`src/rtl/ppu_pkg.sv`:
```
// Shared definitions for the PPU CPU-side port: region map, DMA states and read-source selects.
// Also holds the echo-RAM source page mapping used by OAM DMA.
package ppu_pkg;

    localparam logic [15:0] VRAM_BASE    = 16'h8000;
    localparam logic [15:0] VRAM_LIMIT   = 16'h9FFF;
    localparam logic [15:0] OAM_BASE     = 16'hFE00;
    // End of the whole OAM page block, including the unused tail after the object table
    localparam logic [15:0] OAM_LIMIT    = 16'hFEFF;
    localparam logic [15:0] DMA_REG_ADDR = 16'hFF46;

    localparam logic [7:0]  BUS_IDLE     = 8'hFF;
    localparam logic [7:0]  ECHO_BASE    = 8'hE0;
    localparam logic [7:0]  ECHO_OFFSET  = 8'h20;

    typedef enum logic [1:0] {
        IDLE  = 2'd0,
        DELAY = 2'd1,
        COPY  = 2'd2,
        FLUSH = 2'd3
    } dma_state_t;

    typedef enum logic [2:0] {
        RD_FF   = 3'd0,
        RD_ZERO = 3'd1,
        RD_VRAM = 3'd2,
        RD_OAM  = 3'd3,
        RD_REG  = 3'd4
    } rd_sel_t;

    function automatic logic [7:0] dma_src_hi(input logic [7:0] page);
        return (page >= ECHO_BASE) ? page - ECHO_OFFSET : page;
    endfunction

endpackage

```
`src/rtl/ppu_cpu_port_if.sv`:
```
// CPU bus as seen by the PPU port: address/data/strobes in, hit and read data back.
interface ppu_cpu_port_if;

    logic [15:0] cpu_addr;
    logic [7:0]  cpu_wdata;
    logic        cpu_wren;
    logic        cpu_rden;
    logic        cpu_hit;
    logic [7:0]  cpu_rdata;

    modport master (
        output cpu_addr, cpu_wdata, cpu_wren, cpu_rden,
        input  cpu_hit, cpu_rdata
    );

    modport slave (
        input  cpu_addr, cpu_wdata, cpu_wren, cpu_rden,
        output cpu_hit, cpu_rdata
    );

endinterface

```
`src/rtl/ppu_cpu_port_sync2.sv`:
```
// Two-flop synchroniser bringing a PPU-domain level into the CPU clock domain.
module sync2 (
    input  logic clock,
    input  logic reset,
    input  logic d,
    output logic q
);

    logic meta;

    always_ff @(posedge clock) begin
        if (reset) begin
            meta <= 1'b0;
            q    <= 1'b0;
        end else begin
            meta <= d;
            q    <= meta;
        end
    end

endmodule

```
`src/rtl/ppu_cpu_port.sv`:
```
// CPU-side responder for VRAM, OAM and the DMA register, with ownership gating
// against the PPU busy flags and the OAM DMA copy engine.
module ppu_cpu_port
    import ppu_pkg::*;
#(
    parameter int OAM_BYTES = 160,
    parameter int DMA_DELAY = 1
) (
    input  logic          cpu_clock,
    input  logic          reset,
    ppu_cpu_port_if.slave cpu,
    input  logic          ppu_vram_busy,
    input  logic          ppu_oam_busy,
    output logic [12:0]   vram_addr,
    output logic [7:0]    vram_wdata,
    output logic          vram_wren,
    input  logic [7:0]    vram_rdata,
    output logic [7:0]    oam_addr,
    output logic [7:0]    oam_wdata,
    output logic          oam_wren,
    input  logic [7:0]    oam_rdata,
    output logic [15:0]   dma_addr,
    output logic          dma_rden,
    input  logic [7:0]    dma_rdata,
    output logic          dma_active
);

    localparam logic [15:0] OAM_END    = OAM_BASE + 16'(OAM_BYTES);
    localparam logic [7:0]  LAST_IDX   = 8'(OAM_BYTES - 1);
    localparam logic [7:0]  DELAY_LAST = 8'(DMA_DELAY - 1);

    logic       vram_busy;
    logic       oam_busy;

    logic       in_vram;
    logic       in_oam;
    logic       in_oam_pad;
    logic       in_dma_reg;

    dma_state_t state;
    dma_state_t state_next;
    logic [7:0] idx;
    logic [7:0] idx_next;
    logic [7:0] delay_cnt;
    logic [7:0] delay_cnt_next;
    logic [7:0] dma_reg;
    logic       dma_start;

    logic       dma_wr_vld_p1;
    logic [7:0] dma_wr_idx_p1;

    logic       vram_ok;
    logic       oam_ok;

    rd_sel_t    rd_sel_p0;
    rd_sel_t    rd_sel_p1;
    logic [7:0] rd_reg_p1;

    sync2 u_vram_sync (
        .clock (cpu_clock),
        .reset (reset),
        .d     (ppu_vram_busy),
        .q     (vram_busy)
    );

    sync2 u_oam_sync (
        .clock (cpu_clock),
        .reset (reset),
        .d     (ppu_oam_busy),
        .q     (oam_busy)
    );

    always_comb begin
        in_vram    = (cpu.cpu_addr >= VRAM_BASE) && (cpu.cpu_addr <= VRAM_LIMIT);
        in_oam     = (cpu.cpu_addr >= OAM_BASE)  && (cpu.cpu_addr <  OAM_END);
        in_oam_pad = (cpu.cpu_addr >= OAM_END)   && (cpu.cpu_addr <= OAM_LIMIT);
        in_dma_reg = (cpu.cpu_addr == DMA_REG_ADDR);
    end

    assign cpu.cpu_hit = in_vram | in_oam | in_oam_pad | in_dma_reg;

    assign dma_start  = cpu.cpu_wren & in_dma_reg;
    assign dma_active = (state != IDLE);
    assign vram_ok    = ~vram_busy;
    // A pending DMA write owns the OAM port, so any CPU access that cycle counts as blocked
    assign oam_ok     = ~oam_busy & ~dma_active & ~dma_wr_vld_p1;

    always_comb begin
        state_next     = state;
        idx_next       = idx;
        delay_cnt_next = delay_cnt;
        case (state)
            IDLE: begin
                state_next = IDLE;
            end
            DELAY: begin
                if (delay_cnt == DELAY_LAST) begin
                    state_next = COPY;
                end else begin
                    delay_cnt_next = delay_cnt + 8'd1;
                end
            end
            COPY: begin
                idx_next = idx + 8'd1;
                if (idx == LAST_IDX) begin
                    state_next = FLUSH;
                end
            end
            FLUSH: begin
                state_next = IDLE;
            end
            default: begin
                state_next = IDLE;
            end
        endcase
        // A register write restarts from byte 0 whatever the engine was doing
        if (dma_start) begin
            state_next     = (DMA_DELAY == 0) ? COPY : DELAY;
            idx_next       = 8'd0;
            delay_cnt_next = 8'd0;
        end
    end

    always_ff @(posedge cpu_clock) begin
        if (reset) begin
            state     <= IDLE;
            idx       <= 8'd0;
            delay_cnt <= 8'd0;
            dma_reg   <= 8'h00;
        end else begin
            state     <= state_next;
            idx       <= idx_next;
            delay_cnt <= delay_cnt_next;
            if (dma_start) begin
                dma_reg <= cpu.cpu_wdata;
            end
        end
    end

    assign dma_addr = {dma_src_hi(dma_reg), idx};
    assign dma_rden = (state == COPY) & ~reset;

    // Stage p0 -> p1: source read issued, OAM write of that byte follows
    always_ff @(posedge cpu_clock) begin
        if (reset) begin
            dma_wr_vld_p1 <= 1'b0;
        end else begin
            dma_wr_vld_p1 <= (state == COPY);
        end
    end

    always_ff @(posedge cpu_clock) begin
        dma_wr_idx_p1 <= idx;
    end

    assign vram_addr  = cpu.cpu_addr[12:0];
    assign vram_wdata = cpu.cpu_wdata;
    assign vram_wren  = cpu.cpu_wren & in_vram & vram_ok & ~reset;

    assign oam_addr  = dma_wr_vld_p1 ? dma_wr_idx_p1 : cpu.cpu_addr[7:0];
    assign oam_wdata = dma_wr_vld_p1 ? dma_rdata : cpu.cpu_wdata;
    assign oam_wren  = ~reset & (dma_wr_vld_p1 | (cpu.cpu_wren & in_oam & oam_ok));

    always_comb begin
        rd_sel_p0 = RD_FF;
        if (cpu.cpu_rden) begin
            if (in_vram) begin
                rd_sel_p0 = vram_ok ? RD_VRAM : RD_FF;
            end else if (in_oam) begin
                rd_sel_p0 = oam_ok ? RD_OAM : RD_FF;
            end else if (in_oam_pad) begin
                rd_sel_p0 = RD_ZERO;
            end else if (in_dma_reg) begin
                rd_sel_p0 = RD_REG;
            end
        end
    end

    // Stage p0 -> p1: read source chosen at request time, RAM data arrives one cycle later
    always_ff @(posedge cpu_clock) begin
        if (reset) begin
            rd_sel_p1 <= RD_FF;
        end else begin
            rd_sel_p1 <= rd_sel_p0;
        end
    end

    always_ff @(posedge cpu_clock) begin
        rd_reg_p1 <= dma_reg;
    end

    always_comb begin
        cpu.cpu_rdata = BUS_IDLE;
        case (rd_sel_p1)
            RD_ZERO: cpu.cpu_rdata = 8'h00;
            RD_VRAM: cpu.cpu_rdata = vram_rdata;
            RD_OAM:  cpu.cpu_rdata = oam_rdata;
            RD_REG:  cpu.cpu_rdata = rd_reg_p1;
            default: cpu.cpu_rdata = BUS_IDLE;
        endcase
    end

endmodule

```
`src/flat_wrapper.sv`:
```
// flat-port wrapper written by rule: the top's interface ports become plain ports
module ppu_cpu_port_flat import ppu_pkg::*;
#(
    parameter int OAM_BYTES = 160,
    parameter int DMA_DELAY = 1
)
  (cpu_clock, reset, ppu_vram_busy, ppu_oam_busy, vram_addr, vram_wdata, vram_wren, vram_rdata, oam_addr, oam_wdata, oam_wren, oam_rdata, dma_addr, dma_rden, dma_rdata, dma_active, cpu_cpu_addr, cpu_cpu_wdata, cpu_cpu_wren, cpu_cpu_rden, cpu_cpu_hit, cpu_cpu_rdata);
  ppu_cpu_port_if cpu_i ();
  input  logic cpu_clock;
  input  logic reset;
  input  logic ppu_vram_busy;
  input  logic ppu_oam_busy;
  output logic [12:0] vram_addr;
  output logic [7:0] vram_wdata;
  output logic vram_wren;
  input  logic [7:0] vram_rdata;
  output logic [7:0] oam_addr;
  output logic [7:0] oam_wdata;
  output logic oam_wren;
  input  logic [7:0] oam_rdata;
  output logic [15:0] dma_addr;
  output logic dma_rden;
  input  logic [7:0] dma_rdata;
  output logic dma_active;
  input wire logic [$bits(cpu_i.cpu_addr)-1:0] cpu_cpu_addr;
  input wire logic [$bits(cpu_i.cpu_wdata)-1:0] cpu_cpu_wdata;
  input wire logic [$bits(cpu_i.cpu_wren)-1:0] cpu_cpu_wren;
  input wire logic [$bits(cpu_i.cpu_rden)-1:0] cpu_cpu_rden;
  output wire logic [$bits(cpu_i.cpu_hit)-1:0] cpu_cpu_hit;
  output wire logic [$bits(cpu_i.cpu_rdata)-1:0] cpu_cpu_rdata;
  assign cpu_i.cpu_addr = cpu_cpu_addr;
  assign cpu_i.cpu_wdata = cpu_cpu_wdata;
  assign cpu_i.cpu_wren = cpu_cpu_wren;
  assign cpu_i.cpu_rden = cpu_cpu_rden;
  assign cpu_cpu_hit = cpu_i.cpu_hit;
  assign cpu_cpu_rdata = cpu_i.cpu_rdata;
  ppu_cpu_port #(.OAM_BYTES(OAM_BYTES), .DMA_DELAY(DMA_DELAY)) u_core (.cpu_clock(cpu_clock), .reset(reset), .cpu(cpu_i), .ppu_vram_busy(ppu_vram_busy), .ppu_oam_busy(ppu_oam_busy), .vram_addr(vram_addr), .vram_wdata(vram_wdata), .vram_wren(vram_wren), .vram_rdata(vram_rdata), .oam_addr(oam_addr), .oam_wdata(oam_wdata), .oam_wren(oam_wren), .oam_rdata(oam_rdata), .dma_addr(dma_addr), .dma_rden(dma_rden), .dma_rdata(dma_rdata), .dma_active(dma_active));
endmodule
```
`config.mk`:
```
export PLATFORM = ihp-sg13g2
export DESIGN_NAME = ppu_cpu_port_flat
export DESIGN_NICKNAME = d
export VERILOG_FILES = /design/src/rtl/ppu_pkg.sv /design/src/rtl/ppu_cpu_port_if.sv /design/src/rtl/ppu_cpu_port_sync2.sv /design/src/rtl/ppu_cpu_port.sv /design/src/flat_wrapper.sv
export SDC_FILE = /design/constraint.sdc
export NUM_CORES = 1
export LEC_CHECK = 0
export ABC_AREA = 1
export BUFFER_PORTS_ARGS = -buffer_cell sg13g2_buf_2
export CORE_MARGIN = 30
export CORE_UTILIZATION = 44
export CTS_CLUSTER_DIAMETER = 120
export CTS_CLUSTER_SIZE = 5
export DETAILED_ROUTE_END_ITERATION = 8
export GPL_ROUTABILITY_DRIVEN = 0
export PLACE_DENSITY = 0.76
export SLEW_MARGIN = 20
export SYNTH_ARGS = -nofsm -noshare
export SYNTH_HDL_FRONTEND = slang
export SYNTH_HIERARCHICAL = 1
export SYNTH_SLANG_ARGS = --single-unit
```
`constraint.sdc`:
```
create_clock -name cpu_clock -period 0.96 [get_ports cpu_clock]
set_input_delay 0.192 -clock cpu_clock [delete_from_list [all_inputs] [get_ports cpu_clock]]
set_output_delay 0.192 -clock cpu_clock [all_outputs]
set_load 0.01 [all_outputs]
```
==> metrics.md, run 1 <==
| Metric | Value |
|---|---|
| Cell Count Post-Placement | `502` |
| Antenna violations before repair | `0` |
| Worst-Margin Slew | `0.1930 ns` |
| Number of H-tree levels | `3` |
| Worst IR Drop VDD | `5427 uV` |
| Minimum clock period | `1.183 ns` |
| Fin. Hold Viols | `0` |
| RSZ-0062 raised after global routing | `yes` |
| Final HPWL DP | `10160 um` |
| DP Area | `6314 um^2` |
| Drt via density | `4.801` |
| Clk slew on worst S/H paths | `0.05 ns` |
| Slew Limit Fails | `0` |
| Max-fanout violation count | `0` |
| Int Power | `3.341 mW` |
| LEAKAGE | `256.5 nW` |
| Vias in the first global route | `2589` |
| Cts hold-fix bufs | `0` |
| Top cell family by delay on the critical path | `simple AND/OR/NAND/NOR gates` |
| Post-Route Skew | `0.003411 ns` |
| WL/cell | `23.69 um` |
| Largest net degree at the start of global routing | `9` |
| Most used DFF post-synth | `dfrbpq_1` |
| Pwr/cell area | `562.1 nW/um^2` |
| Count of final setup violators | `44` |
| Crit path buf inv count | `1` |
| First-pass GRT wire length | `18230 um` |
| Final worst path period share | `1.233` |
| Clk sinks | `50` |
| Power share of the clock group | `0.208` |
| CTS Buf Count | `9` |
| Post-Synthesis Cells | `304` |
| Critical-path cell list | `nor2_1 -> nor2b_2 -> nand4_1 -> o21ai_1 -> buf_2` |
| CP Max Fanout | `2` |
| Die Y | `162.6 um` |
| Worst Hold Class | `in -> reg` |
| Final net count | `587` |
| Design Area, Final | `7042 um^2` |
| NetSw | `0.6165 mW` |
| WP data arrival | `0.99 ns` |
| DIE AREA | `26440 um^2` |
| Non-filler instance count after layout | `537` |
| Antenna Cells | `0` |
| Status | `finished, violations left` |
| Synthesized cell area | `4632 um^2` |
| Setup crit start kind | `register` |
| DR pass1 iterations | `4` |
| Share of the synthesized area in the top cell type | `0.5288` |
| Synth-to-Final Area Change | `52.02%` |
| Final core occ | `0.6748` |
| Die Span X | `162.6 um` |
| Count of state elements after synthesis | `50` |
| Sequential share of the synthesized area | `0.5288` |
| Routed vias | `2578` |
| Site Rows | `27` |
| Comb power frac | `0.080` |
| # DRC | `0` |
| Top cells by count, synth | `dfrbpq_1, nor2_1, nand2_1` |
| Mean Syn Cell Area | `15.24 um^2` |
| Switching Share | `0.1557` |
| Global route overflow | `0` |
| Worst path slowest cell | `dfrbpq_1` |
| Share of layout cells above drive strength 1 | `0.3966` |
| Root Driver | `buf_4` |
| Input/output buffers | `119` |
| Core area | `10430 um^2` |
| CTS tree | `built` |
| WS Path Type | `reg -> out` |
| Ys Warns | `6` |
| Global Route Usage Sum | `0.06258` |
| Tot Pwr | `3.958 mW` |
| Top cells by area, synth | `dfrbpq_1, nor2_1, nand2_1, buf_1, mux2_1` |
| Dominant cell type by area after synthesis | `dfrbpq_1` |
| Iter 0 DRT Violations | `173` |
| Worst skew pair latency | `0.23 ns` |
| Final worst setup slack | `-0.2235 ns` |
| DRT antenna net count | `0` |
| Max-Slew Margin vs Limit | `0.9230` |
| Slowest Stage Delay on Critical Path | `0.19 ns` |
| Maxcap violations | `0` |
| Part of the power in registers | `0.712` |
| Total routed wirelength | `12720 um` |
| Initial Util | `0.4439` |
| Yosys cell types | `26` |
| Most common cell in the netlist | `dfrbpq_1` |
| CP Capture Type | `output pin` |
| Io pins | `120` |
| Failing checks | `negative setup slack` |
| Peak Freq | `845.0 MHz` |
| CTS Buffer Depth | `2` |
| CP Data Required Time | `0.77 ns` |
| Well tap count | `0` |
power groups by stage:
stage	combinational [mW]	clock [mW]	sequential, mW
after floorplan	0.112	0	2.86
after CTS	0.299	0.847	2.82
after global routing	0.347	0.923	2.81
after detailed placement	0.284	0	2.86
final	0.317	0.824	2.82
after global placement	0.279	0	2.86
cell usage in the layout (no fill, tap or decap), types with 2 or more instances in the layout:
master and count:
mux2_1 12, a21oi_2 3, nand2_2 7, a21oi_1 8, buf_8 10, buf_1 63, inv_1 24, dfrbpq_1 43
buf_4 13, a22oi_1 7, nand3_1 10, nor4_1 2, buf_2 128, nor2_1 31, nor3_2 11, inv_4 5
nor2_2 15, nand2b_1 7, tiehi 50, dfrbpq_2 7, o21ai_1 12, inv_2 7, xnor2_1 3, nor3_1 11
nor2b_2 3, nand4_1 4, nand2_1 34
cell type report:
class	instances	area, um^2
clock buffers	9	130.6
clock inverters	6	32.66
fillers	522	3393
inverters	30	203.2
multi-input cells	186	1892
flip-flops and latches	50	2462
tie cells	50	362.9
repair buffers	206	1958
worst reg2reg max path, delay by kind of cell, from the launching register on:
family	cells	stage delay (ns)
buffers and inverters	4	0.30
DFF	1	0.20
and+or+nand+nor	7	0.56
cell families after synthesis:
logic type                after synthesis  share of synthesized area
DFF                                    50                     0.5288
other                                   3                   0.004701
buffers and inverters                  65                    0.09480
AOI/OAI and AO/OA                      30                    0.06144
and+or+nand+nor                       140                     0.2507
muxes                                  12                    0.04701
xor gates and xnor gates                4                    0.01253
through the flow:
stage                     setup slack [ns]  hold WS (ns)  TNS, ns
final                              -0.2235       0.09264   -5.023
after global routing               -0.3291       0.07457   -8.212
after CTS                          -0.2307       0.08212   -4.622
after detailed placement           -0.2515        0.2099   -5.962
after global placement             -0.2081        0.2088   -5.237
after floorplan                   -0.04976        0.2014  -0.2671
final timing paths:
| path | from | end | slack (ns) | cells past startpoint |
|---|---|---|---|---|
| setup / recovery | u_core/dma_wr_vld_p1 | oam_wren | -0.22 | 5 |
| hold reg to reg | u_core/idx[5] | u_core/dma_wr_idx_p1[5] | 0.22 | 0 |
| setup reg to reg | u_core/state[0] | u_core/idx[7] | -0.21 | 11 |
| hold / removal | ppu_vram_busy | u_core/u_vram_sync/meta | 0.09 | 3 |
metal layers:
layer | part of all wire | vias up | track usage | routed length [um]
Metal1 | - | 1408 | - | -
Metal2 | 0.58 | 1107 | 0.1689 | 7370
Metal3 | 0.39 | 63 | 0.09037 | 4987
Metal4 | 0.029 | 0 | 0 | 364
Metal5 | 0 | - | 0 | 0
timing repair:
item | CTS | global route
pin swaps | 12 | 23
setup buffers | 16 | 9
endpoints found under the hold margin | 0 | 0
setup endpoints to repair | 39 | 52
resized for setup | 41 | 38
No activity file was read; power rests on OpenSTA's default activity.
==> inputs of run 2 (changes only) <==
Settings changed: CORE_UTILIZATION 44 to 39, PLACE_DENSITY 0.76 to 0.69.
==> metrics.md, run 2 (synthesis results as in run 1) <==
| Metric | Value |
|---|---|
| Routed vias | `2584` |
| Cts hold-fix bufs | `0` |
| Count of final setup violators | `52` |
| Antenna violations before repair | `0` |
| Antenna Cells | `0` |
| WP data arrival | `0.97 ns` |
| Slowest Stage Delay on Critical Path | `0.20 ns` |
| Die Span X | `169.0 um` |
| Worst-Margin Slew | `0.1617 ns` |
| Non-filler instance count after layout | `547` |
| Slew Limit Fails | `0` |
| Minimum clock period | `1.165 ns` |
| First-pass GRT wire length | `18810 um` |
| Worst IR Drop VDD | `6413 uV` |
| DIE AREA | `28560 um^2` |
| RSZ-0062 raised after global routing | `yes` |
| CTS Buffer Depth | `2` |
| Hold Slack | `0.1045 ns` |
| Critical-path cell list | `inv_2 -> nand2_2 -> nor2b_2 -> nand4_1 -> o21ai_1 -> buf_2` |
| Post-Route Skew | `0.005160 ns` |
| Layout filler cell count | `613` |
| R2R cell count | `10` |
| Global route overflow | `0` |
| Register area | `2459 um^2` |
| Pre-CTS setup slack | `-0.1873 ns` |
| Worst Hold Class | `in -> reg` |
| Fin. Hold Viols | `0` |
| Root Driver | `buf_4` |
| Well tap count | `0` |
| Share of layout cells above drive strength 1 | `0.3857` |
| CTS Buf Count | `9` |
| CP Data Required Time | `0.77 ns` |
| Status | `finished, violations left` |
| Global Route Usage Sum | `0.05992` |
| Clk slew on worst S/H paths | `0.05 ns` |
| Crit path buf inv count | `2` |
| Reg2Reg Setup Slack | `-0.16 ns` |
| Worst skew pair latency | `0.23 ns` |
| CP Capture Type | `output pin` |
| Cell Count Post-Placement | `505` |
| Site Rows | `28` |
| CTS tree | `built` |
| WS Path Type | `reg -> out` |
| Hold path start | `ppu_oam_busy` |
| Area of the multi-input gates | `1863 um^2` |
| Hold Path End | `u_core/u_oam_sync/meta` |
| Iter 0 DRT Violations | `144` |
| Critical R2R Launch | `u_core/state[0]` |
| Number of H-tree levels | `3` |
| CP Max Fanout | `2` |
| Max-fanout violation count | `0` |
| Io pins | `120` |
| Pwr/cell area | `553.6 nW/um^2` |
| Failing checks | `negative setup slack` |
| Drt via density | `4.724` |
| Die Y | `169.0 um` |
| Most common cell after layout, fill and taps aside | `buf_2` |
| DRT antenna net count | `0` |
| Commonest cells after routing, fill and taps aside | `buf_2, buf_1, tiehi` |
| Hold depth | `3` |
| WL/cell | `23.40 um` |
| Setup crit start kind | `register` |
| # DRC | `0` |
| Final HPWL DP | `10430 um` |
| Maxcap violations | `0` |
| Input/output buffers | `119` |
| Final worst path period share | `1.213` |
| Final worst setup slack | `-0.2049 ns` |
| Synth-to-Final Area Change | `54.05%` |
| DR pass1 iterations | `4` |
| Largest net degree at the start of global routing | `9` |
| Core area | `11480 um^2` |
| Peak Freq | `858.5 MHz` |
| Top cell family by delay on the critical path | `simple AND/OR/NAND/NOR gates` |
| Worst path slowest cell | `dfrbpq_2` |
| Reg2reg end | `u_core/idx[7]` |
| LEAKAGE | `316.9 nW` |
| Final net count | `596` |
| Initial Util | `0.4034` |
| Max-Slew Margin vs Limit | `0.9355` |
| Total routed wirelength | `12800 um` |
| Vias in the first global route | `2609` |
| Clk sinks | `50` |
## run 2: changes by cell type in the layout (fill, tap and decap cells not counted), sizes merged
cell / change
buf: +10
## run 2: layout make-up
type / instances / area share
Clock buffer: 10 / 0.01932
Clock inverter: 6 / 0.004577
Inverter: 30 / 0.02746
Multi-Input combinational cell: 186 / 0.2611
Sequential cell: 50 / 0.3445
Tie cell: 50 / 0.05085
Timing Repair Buffer: 215 / 0.2921
## run 2: how the worst max path moves through the flow
stage                     slack [ns]                to                start  cells past startpoint
after floorplan                -0.05     u_core/idx[7]      u_core/state[0]                      8
after global placement         -0.17          oam_wren     cpu_cpu_addr[14]                      7
after detailed placement       -0.19     u_core/idx[2]      cpu_cpu_addr[4]                     11
after CTS                      -0.21  cpu_cpu_rdata[3]  u_core/rd_sel_p1[0]                      6
after global routing           -0.29          oam_wren      u_core/state[1]                      6
final                          -0.20          oam_wren      u_core/state[1]                      6
## run 2: through the flow
stage | instance area [um^2] | power (mW) | util | TNS (ns)
floorplan | 4993 | 2.968 | - | -0.2671
CTS | 7038 | 3.973 | 0.6130 | -4.906
detailed placement | 6385 | 3.148 | 0.5561 | -4.691
global route | 7136 | 4.086 | 0.6215 | -8.595
global placement | 6385 | 3.141 | 0.5561 | -3.946
finish | 7136 | 3.950 | 0.6215 | -4.602
## run 2: power by group
group / switching, mW / internal, mW
Combinational: 0.156 / 0.155
Sequential: 0.00197 / 2.81
Clock: 0.447 / 0.376
## run 2: worst reg2reg max path, stage by stage, from the launching register on
cell and delay, ns:
dfrbpq_2 0.20, inv_4 0.03, buf_2 0.08, nand3_1 0.12, nor3_2 0.12, nand3_1 0.09
buf_4 0.11, nor3_2 0.11, nand2_1 0.07, nand2_1 0.04, nor2_1 0.03
## run 2: timing repair
action                     in CTS  in global routing
pin swaps                      24                 10
setup buffers                  24                 10
gates resized for setup        51                 24
setup endpoints to repair      39                 56
## run 2: metal layers
metal | global-route usage | vias up | routed length (um)
Metal1 | - | 1426 | -
Metal2 | 0.1667 | 1130 | 7908
Metal3 | 0.08279 | 28 | 4775
Metal4 | 0 | 0 | 115
Metal5 | 0 | - | 0
==> inputs of run 3 (changes only) <==
Settings changed: CTS_BUF_LIST from default to sg13g2_buf_8.
==> metrics.md, run 3 (synthesis results as in run 1) <==
| Metric | Value |
|---|---|
| Pwr/cell area | `590.3 nW/um^2` |
| Well tap count | `0` |
| Die Y | `169.0 um` |
| Clk slew on worst S/H paths | `0.03 ns` |
| Layout filler cell count | `588` |
| Final HPWL DP | `10430 um` |
| DR pass1 iterations | `4` |
| Initial Util | `0.4034` |
| Peak Freq | `877.4 MHz` |
| Slowest Stage Delay on Critical Path | `0.18 ns` |
| Critical-path cell list | `nor2_1 -> nor2b_2 -> nand4_1 -> o21ai_1 -> buf_2` |
| Commonest cells after routing, fill and taps aside | `buf_2, buf_1, tiehi` |
| Worst-Margin Slew | `0.1641 ns` |
| Hold depth | `3` |
| Maxcap violations | `0` |
| Vias in the first global route | `2570` |
| Final worst path period share | `1.187` |
| Setup crit start kind | `register` |
| Reg2Reg Setup Slack | `-0.13 ns` |
| Most common cell after layout, fill and taps aside | `buf_2` |
| Final core occ | `0.6473` |
| Share of layout cells above drive strength 1 | `0.4273` |
| R2R cell count | `9` |
| CTS Buffer Depth | `2` |
| # DRC | `0` |
| Max-fanout violation count | `0` |
| Status | `finished, violations left` |
| Antenna violations before repair | `0` |
| CTS tree | `built` |
| WS Path Type | `reg -> out` |
| Final net count | `592` |
| Max-Slew Margin vs Limit | `0.9346` |
| Root Driver | `buf_8` |
| Routed vias | `2587` |
| Post-Route Skew | `0.003103 ns` |
| CP Capture Type | `output pin` |
| Hold Path End | `u_core/u_oam_sync/meta` |
| Critical R2R Launch | `u_core/state[1]` |
| WL/cell | `23.57 um` |
| Tot Pwr | `4.387 mW` |
| Reg2reg end | `u_core/idx[7]` |
| DIE AREA | `28560 um^2` |
| Synth-to-Final Area Change | `60.44%` |
| Post-route setup TNS | `-3.669 ns` |
| CP Data Required Time | `0.77 ns` |
| CTS Buf Count | `9` |
| Antenna Cells | `0` |
| DRT antenna net count | `0` |
| LEAKAGE | `308.0 nW` |
| Number of H-tree levels | `3` |
| Final worst setup slack | `-0.1797 ns` |
| Count of final setup violators | `52` |
| Clk sinks | `50` |
| Site Rows | `28` |
| Global Route Usage Sum | `0.05872` |
| Slew Limit Fails | `0` |
| Largest net degree at the start of global routing | `9` |
| CP Max Fanout | `2` |
| Failing checks | `negative setup slack` |
| Input/output buffers | `119` |
| Minimum clock period | `1.140 ns` |
| WP data arrival | `0.95 ns` |
| Iter 0 DRT Violations | `150` |
| Worst skew pair latency | `0.17 ns` |
| Worst IR Drop VDD | `14540 uV` |
| Fin. Hold Viols | `0` |
| Hold path start | `ppu_oam_busy` |
| Core area | `11480 um^2` |
| Pre-CTS setup slack | `-0.1873 ns` |
| Worst Hold Class | `in -> reg` |
| Die Span X | `169.0 um` |
| First-pass GRT wire length | `18430 um` |
| Io pins | `120` |
| Drt via density | `4.764` |
| Global route overflow | `0` |
| RSZ-0062 raised after global routing | `yes` |
| Total routed wirelength | `12800 um` |
| Worst path slowest cell | `dfrbpq_2` |
-- run 3: cell types whose count changed in the layout (fill, tap and decap cells not counted), sizes merged --
cell  previous run  this run
inv             36        37
buf            225       220
-- run 3: where the power goes --
part / total [mW] / internal [mW] / switching (mW)
clock network: 1.22 / 0.712 / 0.509
registers: 2.83 / 2.83 / 0.00202
logic: 0.336 / 0.173 / 0.163
-- run 3: area by class of cell --
cell class / instances / area [um^2] / area share
Timing Repair Buffer: 211 / 2186 / 0.2942
Tie cell: 50 / 362.9 / 0.04883
Multi-Input combinational cell: 186 / 1967 / 0.2646
Clock buffer: 9 / 212.3 / 0.02856
Sequential cell: 50 / 2460 / 0.3311
Inverter: 30 / 205.0 / 0.02759
Clock inverter: 7 / 38.10 / 0.005127
-- run 3: how the worst max path moves through the flow --
stage | start | endpoint | slack [ns] | depth (start not counted)
2_1_floorplan | u_core/state[0] | u_core/idx[7] | -0.05 | 8
6_report | u_core/dma_wr_vld_p1 | oam_wren | -0.18 | 5
3_3_place_gp | cpu_cpu_addr[14] | oam_wren | -0.17 | 7
4_1_cts | cpu_cpu_addr[10] | oam_wren | -0.15 | 7
3_5_place_dp | cpu_cpu_addr[4] | u_core/idx[2] | -0.19 | 11
5_1_grt | u_core/state[1] | oam_wren | -0.25 | 6
-- run 3: critical path: cells and delay by family (launching register included) --
kind            cells  cell delay [ns]
simple gates        3             0.35
compound gates      1             0.13
buf+inv             1             0.12
flops               1             0.18
-- run 3: through the flow --
step                      instances  cell area [um^2]  hold slack [ns]
after floorplan                 351              4993           0.2014
after global placement          505              6385           0.2115
after detailed placement        505              6385           0.2100
after CTS                       547              7172           0.1570
after global routing            543              7432           0.1579
final                           543              7432           0.1634
-- run 3: what timing repair did --
action / 4_1_cts / 5_1_grt
resized for setup: 49 / 54
setup endpoints to repair: 41 / 56
gates cloned: 0 / 0
pin swaps: 30 / 18
setup buffers: 29 / 8
hold buffers: 0 / 0
-- run 3: metal layers --
layer / track usage / wire [um] / vias up
Metal2: 0.1629 / 7874 / 1123
Metal3: 0.08145 / 4807 / 40
Metal4: 0 / 111 / 2
Metal1: - / - / 1422
Metal5: 0 / 5 / -
